This design was run with modified .lib files in place of the original ASAP7 PDK's. Gate delays, capacitances and power were changed (see the excerpt below), so these are not the results of the original ASAP7. The PDK's .lef, .gds and wire RC files are unchanged.

<file path="config.mk">
export PLATFORM = asap7
export DESIGN_NAME = am_agc_ctrl
export DESIGN_NICKNAME = d
export VERILOG_FILES = /design/src/rtl/am_agc_ctrl.sv
export SDC_FILE = /design/constraint.sdc
export NUM_CORES = 1
export LEC_CHECK = 0
export ABC_CLOCK_PERIOD_IN_PS = 680
export BC_NLDM_LIB_FILES = /design/modified/asap7sc7p5t_AO_RVT_FF_nldm_211120.lib /design/modified/asap7sc7p5t_INVBUF_RVT_FF_nldm_220122.lib /design/modified/asap7sc7p5t_OA_RVT_FF_nldm_211120.lib /design/modified/asap7sc7p5t_SIMPLE_RVT_FF_nldm_211120.lib /design/modified/asap7sc7p5t_SEQ_RVT_FF_nldm_220123.lib
export BUFFER_PORTS_ARGS = -buffer_cell BUFx2_ASAP7_75t_R
export CORE_MARGIN = 1
export CORE_UTILIZATION = 60
export CORNER = BC
export DETAILED_ROUTE_END_ITERATION = 16
export PLACE_DENSITY = 0.94
export RECOVER_POWER = 100
export SETUP_SLACK_MARGIN = 50.0
export SYNTH_ARGS = -nofsm -noshare
export SYNTH_HDL_FRONTEND = slang
export SYNTH_SLANG_ARGS = --single-unit
</file>
<file path="constraint.sdc">
# times in ps, capacitances in fF
create_clock -name i_clk -period 680 [get_ports i_clk]
set_input_delay 34 -clock i_clk [delete_from_list [all_inputs] [get_ports i_clk]]
set_output_delay 34 -clock i_clk [all_outputs]
set_load 5 [all_outputs]
</file>
<file path="src/rtl/am_agc_ctrl.sv">
// Peak-tracking AGC for the AM demodulator audio gain; pushes {carrier, gain} to demod reg 0 over Wishbone.
// Define AGC_CARRIER_EN to derive the carrier word from the window mean instead of i_carrier.
//
// state    | meaning
// MEASURE  | accumulate peak magnitude over 2^LGWINDOW strobed samples
// DECIDE   | one cycle: compute new gain/carrier, decide whether a write is needed
// BUS_REQ  | cyc/stb/we asserted, waiting for the slave to drop stall
// BUS_WAIT | request accepted, cyc held until ack
module am_agc_ctrl #(
    parameter int          LGWINDOW     = 10,
    parameter logic [15:0] INITIAL_GAIN = 16'h0100,
    parameter logic [15:0] MIN_GAIN     = 16'h0010,
    parameter logic [15:0] MAX_GAIN     = 16'hff00,
    parameter int          STEP_SHIFT   = 4,
    parameter int          HYST         = 8
) (
    input  logic        i_clk,
    input  logic        i_reset,
    input  logic        i_agc_en,
    input  logic        i_sample_ce,
    input  logic [7:0]  i_sample,
    input  logic [7:0]  i_target,
    input  logic [15:0] i_carrier,
    output logic        o_wb_cyc,
    output logic        o_wb_stb,
    output logic        o_wb_we,
    output logic [1:0]  o_wb_addr,
    output logic [31:0] o_wb_data,
    output logic [3:0]  o_wb_sel,
    input  logic        i_wb_stall,
    input  logic        i_wb_ack,
    output logic [15:0] o_gain,
    output logic        o_update
);

    typedef enum logic [1:0] {
        MEASURE  = 2'd0,
        DECIDE   = 2'd1,
        BUS_REQ  = 2'd2,
        BUS_WAIT = 2'd3
    } state_t;

    state_t              state_q, state_d;
    logic [LGWINDOW-1:0] cnt_q, cnt_d;
    logic [7:0]          peak_q, peak_d;
    logic [15:0]         gain_q, gain_d;
    logic [31:0]         pend_q, pend_d;
    logic [31:0]         last_q, last_d;
    logic                cyc_q, cyc_d;
    logic                stb_q, stb_d;
    logic                update_q, update_d;
    logic                commit;

    logic [7:0]  mag;
    logic [8:0]  peak_ext, hi_thr, lo_thr;
    logic [15:0] step, gain_dn_raw, gain_dn, gain_up, gain_new;
    logic [16:0] gain_up_raw;
    logic [15:0] carrier_new, carrier_rst;
    logic [31:0] word_new;

    // -128 maps to 128, which still fits the unsigned 8-bit magnitude
    assign mag      = i_sample[7] ? (~i_sample + 8'd1) : i_sample;
    assign peak_ext = {1'b0, peak_q};
    assign hi_thr   = {1'b0, i_target} + 9'(HYST);
    assign lo_thr   = ({1'b0, i_target} >= 9'(HYST)) ? ({1'b0, i_target} - 9'(HYST)) : 9'd0;

    assign step        = gain_q >> STEP_SHIFT;
    assign gain_dn_raw = gain_q - step;
    assign gain_dn     = (gain_dn_raw < MIN_GAIN) ? MIN_GAIN : gain_dn_raw;
    assign gain_up_raw = {1'b0, gain_q} + {1'b0, step} + 17'd1;
    assign gain_up     = (gain_up_raw > {1'b0, MAX_GAIN}) ? MAX_GAIN : gain_up_raw[15:0];

    always_comb begin
        gain_new = gain_q;
        if (peak_ext > hi_thr) begin
            gain_new = gain_dn;
        end else if (peak_ext < lo_thr) begin
            gain_new = gain_up;
        end
    end

`ifdef AGC_CARRIER_EN
    localparam int SUM_W = 8 + LGWINDOW;
    logic signed [SUM_W-1:0] sum_q, sum_d;
    logic signed [7:0]       mean;
    logic signed [24:0]      prod;

    assign mean        = 8'(sum_q >>> LGWINDOW);
    assign prod        = 25'(mean) * 25'($signed({1'b0, gain_new}));
    assign carrier_new = 16'(prod >>> 8);
    assign carrier_rst = 16'h0000;
`else
    assign carrier_new = i_carrier;
    assign carrier_rst = i_carrier;
`endif

    assign word_new = {carrier_new, gain_new};

    always_comb begin
        state_d  = state_q;
        cnt_d    = cnt_q;
        peak_d   = peak_q;
        gain_d   = gain_q;
        pend_d   = pend_q;
        last_d   = last_q;
        cyc_d    = cyc_q;
        stb_d    = stb_q;
        update_d = 1'b0;
        commit   = 1'b0;
`ifdef AGC_CARRIER_EN
        sum_d    = sum_q;
`endif
        case (state_q)
            MEASURE: begin
                if (!i_agc_en) begin
                    cnt_d  = '0;
                    peak_d = '0;
`ifdef AGC_CARRIER_EN
                    sum_d  = '0;
`endif
                end else if (i_sample_ce) begin
                    cnt_d = cnt_q + LGWINDOW'(1);
                    if (mag > peak_q) begin
                        peak_d = mag;
                    end
`ifdef AGC_CARRIER_EN
                    sum_d = sum_q + SUM_W'($signed(i_sample));
`endif
                    if (cnt_q == '1) begin
                        state_d = DECIDE;
                    end
                end
            end
            DECIDE: begin
                cnt_d  = '0;
                peak_d = '0;
`ifdef AGC_CARRIER_EN
                sum_d  = '0;
`endif
                pend_d = word_new;
                if (word_new != last_q) begin
                    state_d = BUS_REQ;
                    cyc_d   = 1'b1;
                    stb_d   = 1'b1;
                end else begin
                    state_d = MEASURE;
                end
            end
            BUS_REQ: begin
                // after reset the request is raised here rather than in DECIDE
                if (!stb_q) begin
                    cyc_d = 1'b1;
                    stb_d = 1'b1;
                end else if (!i_wb_stall) begin
                    stb_d = 1'b0;
                    if (i_wb_ack) begin
                        commit = 1'b1;
                    end else begin
                        state_d = BUS_WAIT;
                    end
                end
            end
            BUS_WAIT: begin
                if (i_wb_ack) begin
                    commit = 1'b1;
                end
            end
            default: state_d = MEASURE;
        endcase

        if (commit) begin
            cyc_d    = 1'b0;
            gain_d   = pend_q[15:0];
            last_d   = pend_q;
            update_d = 1'b1;
            state_d  = MEASURE;
        end
    end

    always_ff @(posedge i_clk) begin
        if (i_reset) begin
            state_q  <= BUS_REQ;
            cnt_q    <= '0;
            peak_q   <= '0;
            gain_q   <= INITIAL_GAIN;
            pend_q   <= {carrier_rst, INITIAL_GAIN};
            last_q   <= '0;
            cyc_q    <= 1'b0;
            stb_q    <= 1'b0;
            update_q <= 1'b0;
`ifdef AGC_CARRIER_EN
            sum_q    <= '0;
`endif
        end else begin
            state_q  <= state_d;
            cnt_q    <= cnt_d;
            peak_q   <= peak_d;
            gain_q   <= gain_d;
            pend_q   <= pend_d;
            last_q   <= last_d;
            cyc_q    <= cyc_d;
            stb_q    <= stb_d;
            update_q <= update_d;
`ifdef AGC_CARRIER_EN
            sum_q    <= sum_d;
`endif
        end
    end

    assign o_wb_cyc  = cyc_q;
    assign o_wb_stb  = stb_q;
    assign o_wb_we   = cyc_q;
    assign o_wb_addr = 2'b00;
    assign o_wb_data = pend_q;
    assign o_wb_sel  = 4'hf;
    assign o_gain    = gain_q;
    assign o_update  = update_q;

endmodule

</file>
<file path="asap7_excerpts/config.mk">
# Some lines of asap7/config.mk
# A value set with ?= is a default, which the design's own settings replace.
export DONT_USE_CELLS          = *x1p*_ASAP7* *xp*_ASAP7*
export DONT_USE_CELLS          += SDF* ICG*
export IO_PLACER_H             ?= M4
export IO_PLACER_V             ?= M5
export PLACE_DENSITY ?= 0.60
export MIN_ROUTING_LAYER       ?= M2
export MIN_CLK_ROUTING_LAYER   ?= M4
export MAX_ROUTING_LAYER       ?= M7
</file>
<file path="asap7_excerpts/tech.lef">
# Some lines of asap7/lef/asap7_tech_1x_201209.lef
LAYER M1
  TYPE ROUTING ;
  DIRECTION VERTICAL ;
  PITCH 0.036 ;
  WIDTH 0.018 ;
END M1
LAYER M2
  TYPE ROUTING ;
  DIRECTION HORIZONTAL ;
  WIDTH 0.018 ;
  PITCH 0.045 0.036 ;
END M2
LAYER M3
  TYPE ROUTING ;
  DIRECTION VERTICAL ;
  PITCH 0.036 ;
  WIDTH 0.018 ;
END M3
LAYER M4
  TYPE ROUTING ;
  DIRECTION HORIZONTAL ;
  PITCH 0.048 ;
  WIDTH 0.024 ;
END M4
LAYER M5
  TYPE ROUTING ;
  DIRECTION VERTICAL ;
  PITCH 0.048 ;
  WIDTH 0.024 ;
END M5
LAYER M6
  TYPE ROUTING ;
  DIRECTION HORIZONTAL ;
  PITCH 0.064 ;
  WIDTH 0.032 ;
END M6
LAYER M7
  TYPE ROUTING ;
  DIRECTION VERTICAL ;
  PITCH 0.064 ;
  WIDTH 0.032 ;
  TYPE ROUTING ;
  DIRECTION VERTICAL ;
END M7
# Some lines of asap7/lef/asap7sc7p5t_28_R_1x_220121a.lef
SITE asap7sc7p5t
  CLASS CORE ;
  SIZE 0.054 BY 0.270 ;
END asap7sc7p5t
</file>
<file path="asap7_excerpts/setRC.tcl">
# Some lines of asap7/setRC.tcl
# Resistance in kohm and capacitance in fF, per um of wire. Final timing uses extracted values instead.
set_layer_rc -layer M2 -resistance 4.62311E-02 -capacitance 1.84542E-01
set_layer_rc -layer M3 -resistance 3.63251E-02 -capacitance 1.53955E-01
set_layer_rc -layer M4 -resistance 2.03083E-02 -capacitance 1.89434E-01
set_layer_rc -layer M5 -resistance 1.93005E-02 -capacitance 1.71593E-01
set_layer_rc -layer M6 -resistance 1.18619E-02 -capacitance 1.76146E-01
set_layer_rc -layer M7 -resistance 1.25311E-02 -capacitance 1.47030E-01
set_wire_rc -signal -resistance 3.23151E-02 -capacitance 1.73323E-01
set_wire_rc -clock -resistance 5.13971E-02 -capacitance 1.44549E-01
</file>
<file path="asap7_excerpts/modified/cells.lib">
/* Modified .lib (not the original ASAP7 values) */
/* An excerpt, not the whole library; the values are the modified ones that the flow read. Cells:
   for some kinds of gate, the type with the most instances after synthesis of run 1. It also covers
   part of the worst setup path after layout of run 1. Delay tables are given for some arcs of that
   path, cut to the rows and columns near its slews and loads. Of an arc's conditions, only those
   that set its delay on the path are kept. The other tables are samples, cut to their first index
   points. Units and nominal conditions, the same in each file, are given once. Other cells,
   attributes and tables are omitted. */
/* /design/modified/asap7sc7p5t_AO_RVT_FF_nldm_211120.lib (modified) */
library (asap7sc7p5t_AO_RVT_FF_nldm_211120) {
  delay_model : table_lookup;
  capacitive_load_unit (1,ff);
  leakage_power_unit : "1pW";
  time_unit : "1ps";
  voltage_unit : "1V";
  nom_voltage : 0.77;
  lu_table_template (delay_template_7x7_x1) {
    variable_1 : input_net_transition;
    variable_2 : total_output_net_capacitance;
  }
  cell (AO21x1_ASAP7_75t_R) {
    area : 0.08748;
    leakage_power () {
      value : 63.9718;
    }
    pin (Y) {
      direction : output;
      function : "(A1 * A2) + (B)";
      timing () {
        related_pin : "A2";
        timing_sense : positive_unate;
        timing_type : combinational;
        cell_fall (delay_template_7x7_x1) {
          index_1 ("5, 10, 20");
          index_2 ("1.44, 2.88, 5.76");
          values ( \
            "25.1058, 31.1445, 42.1842", \
            "27.2914, 33.3109, 44.3634", \
            "31.4936, 37.5645, 48.6203" \
          );
        }
      }
    }
    pin (A1) {
      direction : input;
      capacitance : 0.520807;
    }
    pin (A2) {
      direction : input;
      capacitance : 0.532705;
    }
    pin (B) {
      direction : input;
      capacitance : 0.532949;
    }
  }
}
/* /design/modified/asap7sc7p5t_INVBUF_RVT_FF_nldm_220122.lib (modified) */
library (asap7sc7p5t_INVBUF_RVT_FF_nldm_211120) {
  lu_table_template (delay_template_7x7_x1) {
    variable_1 : input_net_transition;
    variable_2 : total_output_net_capacitance;
  }
  cell (BUFx2_ASAP7_75t_R) {
    area : 0.0729;
    leakage_power () {
      value : 36.531;
    }
    pin (Y) {
      direction : output;
      function : "A";
      timing () {
        related_pin : "A";
        timing_sense : positive_unate;
        timing_type : combinational;
        cell_rise (delay_template_7x7_x1) {
          index_1 ("5, 10");
          index_2 ("1.44, 2.88");
          values ( \
            "17.8379, 21.0527", \
            "19.9812, 23.1878" \
          );
        }
      }
    }
    pin (A) {
      direction : input;
      capacitance : 0.450093;
    }
  }
  cell (INVx1_ASAP7_75t_R) {
    area : 0.04374;
    leakage_power () {
      value : 21.8529;
    }
    pin (Y) {
      direction : output;
      function : "!A";
      timing () {
        related_pin : "A";
        timing_sense : negative_unate;
        timing_type : combinational;
        cell_rise (delay_template_7x7_x1) {
          index_1 ("40, 80");
          index_2 ("5.76, 11.52, 23.04");
          values ( \
            "37.0364, 55.5156, 92.0112", \
            "49.856, 72.2291, 108.853" \
          );
        }
      }
    }
    pin (A) {
      direction : input;
      capacitance : 0.560647;
    }
  }
}
/* /design/modified/asap7sc7p5t_OA_RVT_FF_nldm_211120.lib (modified) */
library (asap7sc7p5t_OA_RVT_FF_nldm_211120) {
  lu_table_template (delay_template_7x7_x1) {
    variable_1 : input_net_transition;
    variable_2 : total_output_net_capacitance;
  }
  power_lut_template (power_template_7x7_x1) {
    variable_1 : input_transition_time;
    variable_2 : total_output_net_capacitance;
  }
  cell (OA211x2_ASAP7_75t_R) {
    area : 0.11664;
    leakage_power () {
      value : 60.4285;
    }
    pin (Y) {
      direction : output;
      function : "(A1 * B * C) + (A2 * B * C)";
      timing () {
        related_pin : "A2";
        timing_sense : positive_unate;
        timing_type : combinational;
        cell_fall (delay_template_7x7_x1) {
          index_1 ("5, 10");
          index_2 ("2.88, 5.76");
          values ( \
            "27.3144, 32.2692", \
            "28.7145, 33.6759" \
          );
        }
      }
      internal_power () {
        related_pin : "C";
        when : "(!A1 * A2 * B)";
        rise_power (power_template_7x7_x1) {
          index_1 ("5, 10");
          index_2 ("1.44, 2.88, 5.76");
          values ( \
            "0.210428, 0.215929, 0.224396", \
            "0.208476, 0.213791, 0.222331" \
          );
        }
      }
    }
    pin (A1) {
      direction : input;
      capacitance : 0.481638;
    }
    pin (A2) {
      direction : input;
      capacitance : 0.507673;
    }
    pin (B) {
      direction : input;
      capacitance : 0.388945;
    }
    pin (C) {
      direction : input;
      capacitance : 0.398062;
    }
  }
}
/* /design/modified/asap7sc7p5t_SIMPLE_RVT_FF_nldm_211120.lib (modified) */
library (asap7sc7p5t_SIMPLE_RVT_FF_nldm_250407) {
  lu_table_template (delay_template_7x7) {
    variable_1 : input_net_transition;
    variable_2 : total_output_net_capacitance;
  }
  power_lut_template (power_template_7x7) {
    variable_1 : input_transition_time;
    variable_2 : total_output_net_capacitance;
  }
  cell (AND2x2_ASAP7_75t_R) {
    area : 0.08748;
    cell_leakage_power : 57.5754;
    leakage_power () {
      value : 57.5754;
    }
    pin (Y) {
      direction : output;
      function : "(A * B)";
      timing () {
        related_pin : "B";
        timing_sense : positive_unate;
        timing_type : combinational;
        cell_fall (delay_template_7x7) {
          index_1 ("20, 40");
          index_2 ("1.44, 2.88, 5.76");
          values ( \
            "32.4714, 36.326, 42.9704", \
            "40.7927, 44.8911, 51.7033" \
          );
        }
      }
    }
    pin (A) {
      direction : input;
      capacitance : 0.475043;
    }
    pin (B) {
      direction : input;
      capacitance : 0.484689;
    }
  }
  cell (FAx1_ASAP7_75t_R) {
    area : 0.20412;
    pin (CON) {
      direction : output;
      function : "(!A * !B) + (!A * !CI) + (!B * !CI)";
      timing () {
        related_pin : "B";
        timing_sense : negative_unate;
        timing_type : combinational;
        when : "(A * !CI)";
        cell_fall (delay_template_7x7) {
          index_1 ("80, 160");
          index_2 ("0.72, 1.44, 2.88, 5.76");
          values ( \
            "26.3761, 31.6947, 40.8176, 55.8157", \
            "33.1035, 39.9129, 51.9261, 71.5201" \
          );
        }
      }
    }
    pin (SN) {
      direction : output;
      function : "(A * B * !CI) + (A * !B * CI) + (!A * B * CI) + (!A * !B * !CI)";
    }
    pin (A) {
      direction : input;
      capacitance : 1.67549;
    }
    pin (B) {
      direction : input;
      capacitance : 1.83842;
    }
    pin (CI) {
      direction : input;
      capacitance : 1.35406;
    }
  }
  cell (MAJx2_ASAP7_75t_R) {
    area : 0.13122;
    cell_leakage_power : 56.9247;
    leakage_power () {
      value : 56.9247;
    }
    pin (Y) {
      direction : output;
      function : "(A * B) + (A * C) + (B * C)";
    }
    pin (A) {
      direction : input;
      capacitance : 0.541273;
    }
    pin (B) {
      direction : input;
      capacitance : 1.02557;
    }
    pin (C) {
      direction : input;
      capacitance : 0.883189;
    }
  }
  cell (NAND2x1_ASAP7_75t_R) {
    area : 0.08748;
    cell_leakage_power : 41.623;
    leakage_power () {
      value : 41.623;
    }
    pin (Y) {
      direction : output;
      function : "(!A) + (!B)";
      timing () {
        related_pin : "A";
        timing_sense : negative_unate;
        timing_type : combinational;
        cell_rise (delay_template_7x7) {
          index_1 ("5, 10");
          index_2 ("0.72, 1.44");
          values ( \
            "8.53043, 10.7329", \
            "10.3334, 12.549" \
          );
        }
      }
      internal_power () {
        related_pin : "B";
        rise_power (power_template_7x7) {
          index_1 ("5, 10, 20");
          index_2 ("0.72, 1.44");
          values ( \
            "0.183884, 0.201045", \
            "0.167713, 0.182602", \
            "0.161996, 0.170903" \
          );
        }
      }
    }
    pin (A) {
      direction : input;
      capacitance : 0.917133;
    }
    pin (B) {
      direction : input;
      capacitance : 0.918467;
    }
  }
  cell (NOR2x1_ASAP7_75t_R) {
    area : 0.08748;
    cell_leakage_power : 22.019;
    leakage_power () {
      value : 22.019;
    }
    pin (Y) {
      direction : output;
      function : "(!A * !B)";
      timing () {
        related_pin : "A";
        timing_sense : negative_unate;
        timing_type : combinational;
        cell_rise (delay_template_7x7) {
          index_1 ("5, 10");
          index_2 ("0.72, 1.44, 2.88");
          values ( \
            "10.0907, 12.9001, 18.395", \
            "11.9032, 14.8023, 20.3247" \
          );
        }
      }
    }
    pin (A) {
      direction : input;
      capacitance : 0.806186;
    }
    pin (B) {
      direction : input;
      capacitance : 0.817101;
    }
  }
  cell (OR3x1_ASAP7_75t_R) {
    area : 0.08748;
    cell_leakage_power : 32.0349;
    leakage_power () {
      value : 32.0349;
    }
    pin (Y) {
      direction : output;
      function : "(A) + (B) + (C)";
    }
    pin (A) {
      direction : input;
      capacitance : 0.568715;
    }
    pin (B) {
      direction : input;
      capacitance : 0.533473;
    }
    pin (C) {
      direction : input;
      capacitance : 0.562253;
    }
  }
  cell (OR5x1_ASAP7_75t_R) {
    area : 0.11664;
    pin (Y) {
      direction : output;
      function : "(A) + (B) + (C) + (D) + (E)";
      timing () {
        related_pin : "A";
        timing_sense : positive_unate;
        timing_type : combinational;
        cell_fall (delay_template_7x7) {
          index_1 ("10, 20, 40, 80");
          index_2 ("0.72, 1.44, 2.88");
          values ( \
            "50.8658, 57.1339, 67.2808", \
            "55.8099, 62.0767, 72.2019", \
            "65.6502, 72.0297, 82.1943", \
            "80.4323, 86.6252, 96.8598" \
          );
        }
      }
    }
    pin (A) {
      direction : input;
      capacitance : 0.493586;
    }
    pin (B) {
      direction : input;
      capacitance : 0.454556;
    }
    pin (C) {
      direction : input;
      capacitance : 0.452812;
    }
    pin (D) {
      direction : input;
      capacitance : 0.453166;
    }
    pin (E) {
      direction : input;
      capacitance : 0.488635;
    }
  }
  cell (TIEHIx1_ASAP7_75t_R) {
    area : 0.04374;
    cell_leakage_power : 0.354587;
    leakage_power () {
      value : 0.354587;
    }
    pin (H) {
      direction : output;
      function : "1";
    }
  }
  cell (XNOR2x2_ASAP7_75t_R) {
    area : 0.16038;
    cell_leakage_power : 112.686;
    leakage_power () {
      value : 112.686;
    }
    pin (Y) {
      direction : output;
      function : "(A * B) + (!A * !B)";
    }
    pin (A) {
      direction : input;
      capacitance : 0.714278;
    }
    pin (B) {
      direction : input;
      capacitance : 0.669464;
    }
  }
  cell (XOR2x2_ASAP7_75t_R) {
    area : 0.16038;
    pin (Y) {
      direction : output;
      function : "(A * !B) + (!A * B)";
      timing () {
        related_pin : "B";
        timing_sense : positive_unate;
        timing_type : combinational;
        when : "!A";
        cell_fall (delay_template_7x7) {
          index_1 ("20, 40, 80");
          index_2 ("1.44, 2.88");
          values ( \
            "34.5541, 38.5431", \
            "40.6333, 44.7124", \
            "49.7274, 54.0135" \
          );
        }
      }
    }
    pin (A) {
      direction : input;
      capacitance : 0.657245;
    }
    pin (B) {
      direction : input;
      capacitance : 0.713948;
    }
  }
}
/* /design/modified/asap7sc7p5t_SEQ_RVT_FF_nldm_220123.lib (modified) */
library (asap7sc7p5t_SEQ_RVT_FF_nldm_220123) {
  lu_table_template (delay_template_7x7) {
    variable_1 : input_net_transition;
    variable_2 : total_output_net_capacitance;
  }
  power_lut_template (passive_power_template_7x1) {
    variable_1 : input_transition_time;
  }
  cell (DFFHQNx1_ASAP7_75t_R) {
    area : 0.2916;
    leakage_power () {
      value : 94.9397;
    }
    pin (QN) {
      direction : output;
      function : "IQN";
      timing () {
        related_pin : "CLK";
        timing_sense : non_unate;
        timing_type : rising_edge;
        cell_fall (delay_template_7x7) {
          index_1 ("20, 40");
          index_2 ("1.44, 2.88");
          values ( \
            "71.2589, 81.5327", \
            "78.2387, 88.5101" \
          );
        }
      }
    }
    pin (CLK) {
      direction : input;
      capacitance : 0.344527;
      internal_power () {
        when : "(!D * !QN)";
        fall_power (passive_power_template_7x1) {
          index_1 ("5, 10");
          values ( \
            "0.605849, 0.600958" \
          );
        }
      }
    }
    pin (D) {
      direction : input;
      capacitance : 0.410091;
    }
    ff (IQN,IQNN) {
      clocked_on : "CLK";
      next_state : "!D";
    }
  }
}
</file>
# results with the modified .lib
Cells and area after synthesis of run 1, for the excerpt's cell types

Cells by type:

| cell type        | number | area of all instances (µm²) |
|---|---|---|
| DFFHQNx1         | 88     | 25.661 |
| NAND2x1          | 84     | 7.348 |
| INVx1            | 81     | 3.543 |
| BUFx2            | 74     | 5.395 |
| AO21x1           | 66     | 5.774 |
| OA211x2          | 57     | 6.648 |
| AND2x2           | 46     | 4.024 |
| XNOR2x2          | 40     | 6.415 |
| NOR2x1           | 35     | 3.062 |
| XOR2x2           | 31     | 4.972 |
| OR3x1            | 24     | 2.100 |
| MAJx2            | 18     | 2.362 |
| OR5x1            | 4      | 0.467 |
| FAx1             | 2      | 0.408 |
| TIEHIx1          | 1      | 0.044 |
| other types (32) | 209    | 25.398 |
| all cells        | 860    | 103.620 |

Cell delays on the worst setup path of the routed design of run 1

With extracted wires. A load is pins plus wire; the timer also models wire resistance, so a delay can differ from the table's value at that load.

Path type: reg-to-reg
Clock arrival at the launching flip-flop: 65.9 ps

Arc by arc:

| cell type | pins    | edge in and out | wire delay to the input (ps) | input transition (ps) | fanout | load (fF) | cell delay (ps) | output arrival (ps) |
|---|---|---|---|---|---|---|---|---|
| DFFHQNx1  | CLK->QN | rise->fall      | 0.0                          | 24.0                  | 3      | 2.83      | 82.4            | 148.3 |
| INVx1     | A->Y    | fall->rise      | 0.1                          | 44.0                  | 11     | 10.65     | 53.4            | 201.9 |
| FAx1      | B->CON  | rise->fall      | 1.9                          | 87.6                  | 2      | 1.87      | 35.2            | 239.1 |
| MAJx2     | C->Y    | fall->fall      | 0.2                          | 43.1                  | 2      | 1.31      | 27.9            | 267.2 |
| OA211x2   | A2->Y   | fall->fall      | 0.1                          | 9.2                   | 4      | 3.73      | 29.7            | 297.0 |
| OR2x2     | B->Y    | fall->fall      | 0.5                          | 19.0                  | 3      | 2.16      | 42.6            | 340.2 |
| XOR2x2    | B->Y    | fall->fall      | 0.2                          | 21.1                  | 3      | 2.26      | 37.0            | 377.4 |
| OR5x1     | E->Y    | fall->fall      | 0.4                          | 16.9                  | 1      | 0.70      | 65.5            | 443.2 |
| OR5x1     | A->Y    | fall->fall      | 0.1                          | 21.6                  | 2      | 1.61      | 64.0            | 507.3 |
| AND2x2    | B->Y    | fall->fall      | 0.2                          | 32.3                  | 1      | 0.51      | 35.0            | 542.5 |
| OR5x1     | B->Y    | fall->fall      | 0.0                          | 10.0                  | 1      | 0.56      | 54.9            | 597.4 |
| AND5x1    | A->Y    | fall->fall      | 0.0                          | 20.8                  | 1      | 0.65      | 31.9            | 629.3 |
| AO21x1    | A2->Y   | fall->fall      | 0.1                          | 11.2                  | 3      | 3.46      | 35.8            | 665.1 |
| AOI211x1  | A1->Y   | fall->rise      | 0.5                          | 35.0                  | 1      | 0.51      | 20.5            | 686.1 |

Data arrival time: 686.1 ps
Data required time: 728.2 ps
Path slack: 42.0 ps

# results with the modified .lib
==> run_results.csv, run 1 <==
group,metric,value,unit
outcome,status,"finished, final reports clean",
timing,final_hold_viol_count,0,
yosys,synth_area_leaders,"DFFHQNx1 (25%), NAND2x1 (7.1%), OA211x2 (6.4%)",
critical_path,end_kind,"register",
clocking,root_buffer,"BUFx4",
critical_path,cp.arrival,686,ps
yosys,synth_area_leader_cell,"DFFHQNx1",
grt,m2_usage,26.1,%
grt,grt_util_all_layers,12.4,%
timing,fmax,1.57,GHz
critical_path,r2r_setup_slack,42,ps
timing,period_needed,638,ps
finish,fillCellCount,816,
critical_path,cp_data_required_time,728,ps
floorplanning,io_pins,96,
pwr,peakVddDrop,1.46,mV
placement,hpwl,1750,um
floorplanning,die_y,15.1,um
floorplanning,die_w,15.1,um
yosys,synthCells,860,
drt,vias,8443,
finish,area_delta_synth_final,9.70,%
critical_path,cpMaxStageDelayCell,"DFFHQNx1",
finish,layout.nets,984,
placement,place_ws,55.1,ps
yosys,synth_cell_type_count,47,
timing,finClkSkew,4.77,ps
drt,wirelength,2420,um
grt,grt_pass1_vias,7616,
grt,use_m4,3.53,%
floorplanning,core-area,169,um2
critical_path,worst-path-buf-inv,1,
yosys,synth_flop_cell,"DFFHQNx1",
drt,drt_iter0_markers,284,
critical_path,r2r_cells,13,
critical_path,worst_path_most_repeated_cell,"OR5x1",
drt,wl_per_cell,2.32,um
critical_path,criticalPathCategory,"reg2reg",
critical_path,critical_path_depth,13,
timing,max_slew.worst_pin.slew,188,ps
yosys,syn_avg_cell_area,0.120,um2
clocking,clock-sinks,88,
timing,maxSlewHeadroom,41.1,%
placement,io_buffers,89,
finish,multi_input_area,68.3,um2
clocking,clock_path_buffers,2,
yosys,async_flop_share,0,%
drt,antenna_left,0,
yosys,synth_most_common_cell,"DFFHQNx1",
finish,finalNonFillerCells,1044,
grt,grt_overflow,0,
clocking,cts_buffers,9,
floorplanning,dieArea,229,um2
yosys,synth_area,104,um2
pwr,p_per_area,4220,nW/um2
floorplanning,initial_utilization,61.2,%
min_path,hp-class,"in2reg",
placement,dp.cells,988,
yosys,synth_seq_area_share,24.8,%
clocking,cts_tree,"built",
critical_path,critPathLaunch,"o_gain[5]",
drt,drc_errors,0,
drt,dr.pass1.iters,4,
finish,seqCellArea,25.7,um2
finish,antenna_cells,0,
timing,setup_violations,0,
yosys,ys_seq_elements,88,
critical_path,cp_top_family,"simple AND/OR/NAND/NOR gates",
yosys,synth_warnings,1,
timing,drv_slew,0,
timing,timing.final.crit_share,93.8,%
finish,final_layout_size_suffix_gt1_share,44.0,%
placement,gp_congestion,0.607,
critical_path,cp-endpoint,"o_wb_cyc",
critical_path,critPathMaxStageDelay,82,ps
timing,layout_setup_ws,42.0,ps
run,max-cap-violations,0,
clocking,clock_latency,67,ps
pwr,p_leak,47.3,nW
critical_path,reg2reg_from,"o_gain[5]",
grt,grt_pass1_wl,3690,um
clocking,htreeDepth,3,
grt,grt_start_max_net_pins,54,
yosys,synthTopCellsByCount,"DFFHQNx1 (88), NAND2x1 (84), INVx1 (81)",
critical_path,startpoint_type,"register",
drt,viasPerCell,8.09,
grt,grt_util_m3,27.3,%
critical_path,reg2reg_to,"o_wb_cyc",
timing,fin_tns_setup,0,ps
yosys,synthDominantCellAreaShare,24.8,%
grt,busiest_layer,"M3",
clocking,path_clk_slew,24,ps
critical_path,cp_max_fo,11,
timing,rsz0062_at_grt,"false",
floorplanning,row_count,48,
critical_path,path_cells,"INVx1, FAx1, MAJx2, OA211x2, OR2x2, XOR2x2, OR5x1, OR5x1, AND2x2, OR5x1, AND5x1, AO21x1, AOI211x1",
-- worst reg2reg max path: cells and delay by family (launching register included) --
kind	cells	stage delay, ps
buffers and inverters	1	54
xor gates and xnor gates	1	37
DFF	1	82
AOI/OAI and AO/OA	3	87
and+or+nand+nor	6	295
adders and majority gates	2	65
-- per-stage QoR --
step	hold slack [ps]	cell area (um2)	power (mW)	utilization (%)
3_5_place_dp	58.3	109	0.363	64.2
4_1_cts	0.148	112	0.471	66.2
5_1_grt	0.678	114	0.492	67.1
3_3_place_gp	57.5	109	0.360	64.2
6_report	2.02	114	0.479	67.1
2_1_floorplan	37.6	104	0.335	-
-- how the worst min path moves through the flow --
| stage | from | depth (start not counted) | endpoint |
|---|---|---|---|
| after floorplan | i_carrier[0] | 1 | o_wb_data[16] |
| after global placement | i_carrier[6] | 2 | o_wb_data[22] |
| after detailed placement | i_carrier[5] | 2 | o_wb_data[21] |
| after CTS | i_carrier[12] | 3 | o_wb_data[28] |
| after global routing | i_carrier[6] | 3 | o_wb_data[22] |
| final | i_wb_stall | 4 | o_wb_stb |
-- registers in the layout, indices dropped and copies added, names as in the netlist --
signal     count
cnt_q         10
last_q        18
o_gain        15
o_update       1
o_wb_cyc       1
o_wb_data     32
o_wb_stb       1
peak_q         8
state_q        2
-- cell families (layout without fill, tap and decap cells) --
family,count (synthesis),in the layout,synth area share (%)
other,2,6,0.0844
AOI/OAI and AO/OA,258,258,29.4
adders and majority gates,20,20,2.67
and+or+nand+nor,257,257,22.5
buffers and inverters,162,246,9.24
DFF,88,88,24.8
xor gates and xnor gates,73,73,11.3
-- power by group --
group          switching, mW  internal (mW)
logic                  0.103         0.0840
clock network         0.0567         0.0552
registers            0.00875          0.172
total                  0.168          0.311
-- layout make-up --
type / instances / area share (%)
clock buffers: 11 / 1.32
clock inverters: 4 / 0.308
inverters: 83 / 3.21
multi-input cells: 608 / 60.1
flip-flops and latches: 88 / 22.6
well taps: 96 / 2.46
tie cells: 6 / 0.231
repair buffers: 148 / 9.76
-- cells in the final DEF (no fill, tap or decap), drive strengths merged, types with 2 or more instances in the layout --
master / synthesis / final
TIEHI: 1 / 4
AO221: 13 / 13
AO21: 68 / 68
OA22: 4 / 4
AO211: 6 / 6
AND2: 47 / 47
OA21: 25 / 25
OA211: 57 / 57
AND3: 16 / 16
AO32: 17 / 17
NAND2: 84 / 84
OA222: 2 / 2
FA: 2 / 2
INV: 83 / 87
BUF: 79 / 159
OAI21: 16 / 16
OR5: 4 / 4
AOI22: 4 / 4
OR4: 9 / 9
AO22: 12 / 12
MAJ: 18 / 18
OR3: 24 / 24
TIELO: 1 / 2
XOR2: 31 / 31
XNOR2: 42 / 42
DFFHQN: 88 / 88
OAI22: 2 / 2
AOI211: 9 / 9
AND4: 10 / 10
AND5: 9 / 9
AOI21: 18 / 18
OR2: 17 / 17
NOR2: 35 / 35
-- per-layer routing --
metal / up-vias / wire length (um)
M5: 2 / 87
M7: - / 0
M4: 117 / 318
M1: 3137 / -
M2: 4441 / 752
M3: 746 / 1260
M6: 0 / 0
-- timing repair --
action,CTS,global route
resized for setup,3,4
setup endpoints to repair,2,3
pin swaps,0,8
setup buffers,0,13
endpoints found under the hold margin,18,7
hold buffers,21,7
Note: power is estimated with default switching activity, not from simulation.
==> inputs of run 2 (changes only) <==
--- a/config.mk
+++ b/config.mk
@@ -12,6 +12,7 @@
 export CORE_UTILIZATION = 60
 export CORNER = BC
 export DETAILED_ROUTE_END_ITERATION = 16
+export HOLD_SLACK_MARGIN = 15.0
 export PLACE_DENSITY = 0.94
 export RECOVER_POWER = 100
 export SETUP_SLACK_MARGIN = 50.0
==> constraint.sdc (replaced) <==
# times in ps, capacitances in fF
create_clock -name i_clk -period 680 [get_ports i_clk]
set_input_delay 68 -clock i_clk [delete_from_list [all_inputs] [get_ports i_clk]]
set_output_delay 68 -clock i_clk [all_outputs]
set_load 5 [all_outputs]
# results with the modified .lib
==> run_results.csv, run 2 (synthesis gave the netlist of run 1 again) <==
group,metric,value,unit
floorplanning,die_w,15.1,um
critical_path,cp_max_fo,11,
pwr,p_leak,47.0,nW
critical_path,cp_data_required_time,729,ps
pwr,p_per_area,4270,nW/um2
finish,antenna_cells,0,
drt,routed.top_layer,"M6",
critical_path,end_kind,"register",
floorplanning,initial_utilization,61.2,%
drt,drt_iter0_markers,277,
timing,fmax,1.56,GHz
timing,rsz0062_at_grt,"false",
min_path,hp-class,"in2reg",
critical_path,startpoint_type,"register",
finish,area_delta_synth_final,8.06,%
drt,wl_m3,1150,um
timing,timing.final.crit_share,94.5,%
drt,wl_m4,324,um
drt,wirelength,2290,um
clocking,clock-sinks,88,
clocking,cts_tree,"built",
grt,grt_pass1_wl,3560,um
drt,antenna_left,0,
drt,m2_length,725,um
timing,layout_setup_ws,37.1,ps
placement,io_buffers,89,
drt,dr.pass1.iters,4,
clocking,hold_buffers,0,
grt,grt_start_max_net_pins,54,
timing,max_slew.worst_pin.slew,186,ps
timing,finClkSkew,4.50,ps
finish,largest_reg_flops,32,
placement,place_ws,42.1,ps
timing,final_hold_viol_count,0,
drt,vias,8269,
floorplanning,core-area,169,um2
grt,grt_util_all_layers,12.0,%
floorplanning,dieArea,229,um2
drt,wl_per_cell,2.24,um
timing,maxSlewHeadroom,42.0,%
floorplanning,die_y,15.1,um
clocking,htreeDepth,3,
timing,fin_tns_setup,0,ps
clocking,path_clk_slew,25,ps
finish,final_common_cell,"BUFx2",
critical_path,criticalPathCategory,"reg2reg",
timing,period_needed,643,ps
timing,setup_violations,0,
grt,grt_overflow,0,
timing,fin_hold_ws,17.9,ps
clocking,cts_buffers,9,
finish,final_layout_size_suffix_gt1_share,42.8,%
run,max-cap-violations,0,
pwr,power,478,uW
placement,hpwl,1690,um
clocking,clock_latency,66,ps
outcome,status,"finished, final reports clean",
pwr,peakVddDrop,1.55,mV
critical_path,cp.arrival,692,ps
finish,finalNonFillerCells,1021,
floorplanning,io_pins,96,
placement,gp_congestion,0.596,
grt,grt_pass1_vias,7327,
timing,drv_slew,0,
clocking,clock_path_buffers,2,
floorplanning,row_count,48,
drt,viasPerCell,8.10,
finish,final_cell_mix,"BUFx2 (105), DFFHQNx1 (86), NAND2x1 (84)",
finish,layout.nets,960,
drt,drc_errors,0,
placement,dp.cells,988,
clocking,root_buffer,"BUFx4",
[run 2: cell types whose count changed in the layout (fill, tap and decap cells not counted)]
| cell | previous run | this run |
|---|---|---|
| BUFx2 | 127 | 105 |
| AND2x2 | 45 | 46 |
| AND2x4 | 2 | 1 |
| BUFx3 | 21 | 20 |
| BUFx6f | 1 | 0 |
| BUFx8 | 0 | 1 |
| DFFHQNx1 | 87 | 86 |
| DFFHQNx2 | 1 | 2 |
| INVx1 | 82 | 81 |
| INVx2 | 1 | 2 |
[run 2: cell type report]
class | instances | area (um2)
multi-input cells | 608 | 68.3
fillers | 803 | 57.4
flip-flops and latches | 88 | 25.7
repair buffers | 124 | 9.33
inverters | 83 | 3.66
well taps | 96 | 2.80
clock buffers | 12 | 1.60
clock inverters | 4 | 0.350
tie cells | 6 | 0.262
[run 2: critical path: stages (launching register included)]
cell and delay [ps]:
DFFHQNx1 84, INVx1 53, FAx1 36, MAJx2 28, OA211x2 29, OR2x2 42
XOR2x2 36, OR5x1 66, OR5x1 65, AND2x2 36, OR5x1 57, AND5x1 34
AO21x2 37, AOI211x1 19
[run 2: final timing paths]
check                                  start            end  slack (ps)  cells past startpoint
worst min register to register      cnt_q[8]       cnt_q[8]          80                      3
worst min-delay path            i_carrier[6]  o_wb_data[22]          18                      2
worst max register to register     o_gain[5]       o_wb_cyc          37                     13
worst max-delay path               o_gain[5]       o_wb_cyc          37                     13
[run 2: power breakdown]
part | switching [mW] | internal, mW
combinational | 0.101 | 0.0826
clock | 0.0554 | 0.0584
sequential | 0.00808 | 0.172
[run 2: through the flow]
stage / instance area, um2 / util (%)
floorplan: 104 / -
global placement: 109 / 64.2
detailed placement: 109 / 64.2
CTS: 111 / 65.6
global route: 112 / 66.1
finish: 112 / 66.1
[run 2: routing by layer]
metal,up-vias,track usage [%]
M3,757,24.9
M2,4303,26.3
M4,116,3.78
M6,0,0
M1,3091,-
M7,-,0
M5,2,2.99
[run 2: timing repair]
action | CTS | global route
setup buffers | 4 | 13
endpoints found under the setup margin | 3 | 3
pin swaps | 0 | 9
resized for setup | 3 | 3
hold endpoints to repair | 0 | 0
==> inputs of run 3 (changes only) <==
--- a/config.mk
+++ b/config.mk
@@ -8,7 +8,7 @@
 export ABC_CLOCK_PERIOD_IN_PS = 680
 export BC_NLDM_LIB_FILES = /design/modified/asap7sc7p5t_AO_RVT_FF_nldm_211120.lib /design/modified/asap7sc7p5t_INVBUF_RVT_FF_nldm_220122.lib /design/modified/asap7sc7p5t_OA_RVT_FF_nldm_211120.lib /design/modified/asap7sc7p5t_SIMPLE_RVT_FF_nldm_211120.lib /design/modified/asap7sc7p5t_SEQ_RVT_FF_nldm_220123.lib
 export BUFFER_PORTS_ARGS = -buffer_cell BUFx2_ASAP7_75t_R
-export CORE_MARGIN = 1
+export CORE_MARGIN = 1.2
 export CORE_UTILIZATION = 60
 export CORNER = BC
 export DETAILED_ROUTE_END_ITERATION = 16
# results with the modified .lib
==> run_results.csv, run 3 (synthesis gave the netlist of run 1 again) <==
group,metric,value,unit
clocking,cts_buffers,9,
pwr,p_leak,46.7,nW
pwr,p_int,310,uW
drt,wirelength,2300,um
min_path,hold_path_depth,2,
finish,antenna_cells,0,
drt,vias,8179,
drt,wl_per_cell,2.25,um
finish,layout.nets,960,
critical_path,startpoint_type,"register",
pwr,pwr-share-clk,23.2,%
pwr,pwr-share-comb,38.6,%
clocking,clock_path_buffers,2,
critical_path,r2r_cells,13,
timing,final_hold_viol_count,0,
pwr,netSwitchingPower,162,uW
outcome,status,"finished, final reports clean",
timing,layout_setup_ws,29.5,ps
clocking,clock_latency,67,ps
drt,viasPerCell,8.01,
floorplanning,core-area,169,um2
finish,area_delta_synth_final,7.89,%
timing,fmax,1.54,GHz
floorplanning,row_count,48,
floorplanning,dieArea,242,um2
timing,fin_tns_setup,0,ps
clocking,htreeDepth,3,
pwr,switching_share,34.3,%
finish,final_layout_size_suffix_gt1_share,42.6,%
timing,finClkSkew,4.71,ps
placement,hpwl,1700,um
timing,timing.final.crit_share,95.7,%
timing,fin_hold_ws,17.5,ps
floorplanning,die_w,15.5,um
pwr,peakVddDrop,1.81,mV
clocking,cts_tree,"built",
drt,antenna_left,0,
min_path,hp-class,"in2reg",
drt,routed.top_layer,"M6",
grt,grt_util_all_layers,11.1,%
grt,grt_start_max_net_pins,54,
run,max-cap-violations,0,
timing,period_needed,651,ps
drt,dr.pass1.iters,6,
finish,final_common_cell,"BUFx2",
drt,drc_errors,0,
placement,gp_congestion,0.584,
clocking,path_clk_slew,23,ps
timing,maxSlewHeadroom,42.0,%
placement,io_buffers,89,
grt,grt_pass1_vias,7313,
critical_path,criticalPathCategory,"reg2reg",
critical_path,end_kind,"register",
timing,max_slew.worst_pin.slew,185,ps
drt,drt_iter0_markers,322,
critical_path,cp.arrival,697,ps
pwr,p_per_area,4220,nW/um2
clocking,clock-sinks,88,
critical_path,cp_data_required_time,727,ps
pwr,seq_power_share,38.2,%
finish,final_cell_mix,"BUFx2 (110), DFFHQNx1 (87), NAND2x1 (84)",
placement,place_ws,52.6,ps
floorplanning,initial_utilization,61.2,%
timing,drv_slew,0,
critical_path,cp_max_fo,11,
finish,largest_reg_flops,32,
floorplanning,io_pins,96,
drt,wl_m3,1160,um
grt,grt_pass1_wl,3520,um
drt,wl_m4,304,um
clocking,root_buffer,"BUFx4",
floorplanning,die_y,15.5,um
timing,setup_violations,0,
grt,grt_overflow,0,
timing,rsz0062_at_grt,"false",
drt,m2_length,731,um
## run 3: area by class of cell
cell class                 instances  area, um2
clock buffer                      13       1.65
tap                               96       2.80
fill                             812       57.6
sequential                        88       25.7
clock inverter                     3      0.219
timing repair buffer             124       9.27
tie                                6      0.262
inverter                          83       3.66
multi-input combinational        608       68.3
## run 3: power groups by stage
stage | clock network (mW) | registers (mW) | logic (mW)
CTS | 0.110 | 0.180 | 0.177
finish | 0.110 | 0.180 | 0.182
detailed placement | 0 | 0.186 | 0.176
global placement | 0 | 0.186 | 0.174
global route | 0.116 | 0.181 | 0.189
floorplan | 0 | 0.184 | 0.151
## run 3: per-stage QoR
step                cell area [um2]  cells  util (%)  power (mW)
floorplan                       104    864         -       0.335
global placement                109    989      64.3       0.361
detailed placement              109    989      64.3       0.362
CTS                             111   1006      65.5       0.467
global route                    112   1021      66.0       0.485
finish                          112   1021      66.0       0.472
## run 3: repair_timing
action	4_1_cts	5_1_grt
pin swaps	0	4
hold buffers	0	7
endpoints found under the hold margin	0	7
resized for setup	2	4
setup buffers	1	8
setup endpoints to repair	2	3
## run 3: layer usage
metal	vias up	GRT usage, %
M4	109	2.80
M3	703	23.6
M1	3091	-
M6	0	0
M2	4274	23.8
M5	2	3.17
M7	-	0
## run 3: worst paths after layout
check               startpoint            end  slack [ps]
setup / recovery     o_gain[5]       o_wb_cyc          29
hold / removal    i_carrier[8]  o_wb_data[24]          17
setup reg to reg     o_gain[5]       o_wb_cyc          29
hold reg to reg   o_wb_data[1]      o_gain[1]          77
## run 3: worst max-delay path, stage by stage (launching register included)
cell and delay (ps):
DFFHQNx1 83, INVx1 52, FAx1 34, MAJx2 28, OA211x2 29, OR2x2 44
XOR2x2 39, OR5x1 71, OR5x1 66, AND2x2 36, OR5x1 55, AND5x1 34
AO21x1 36, AOI211x1 20
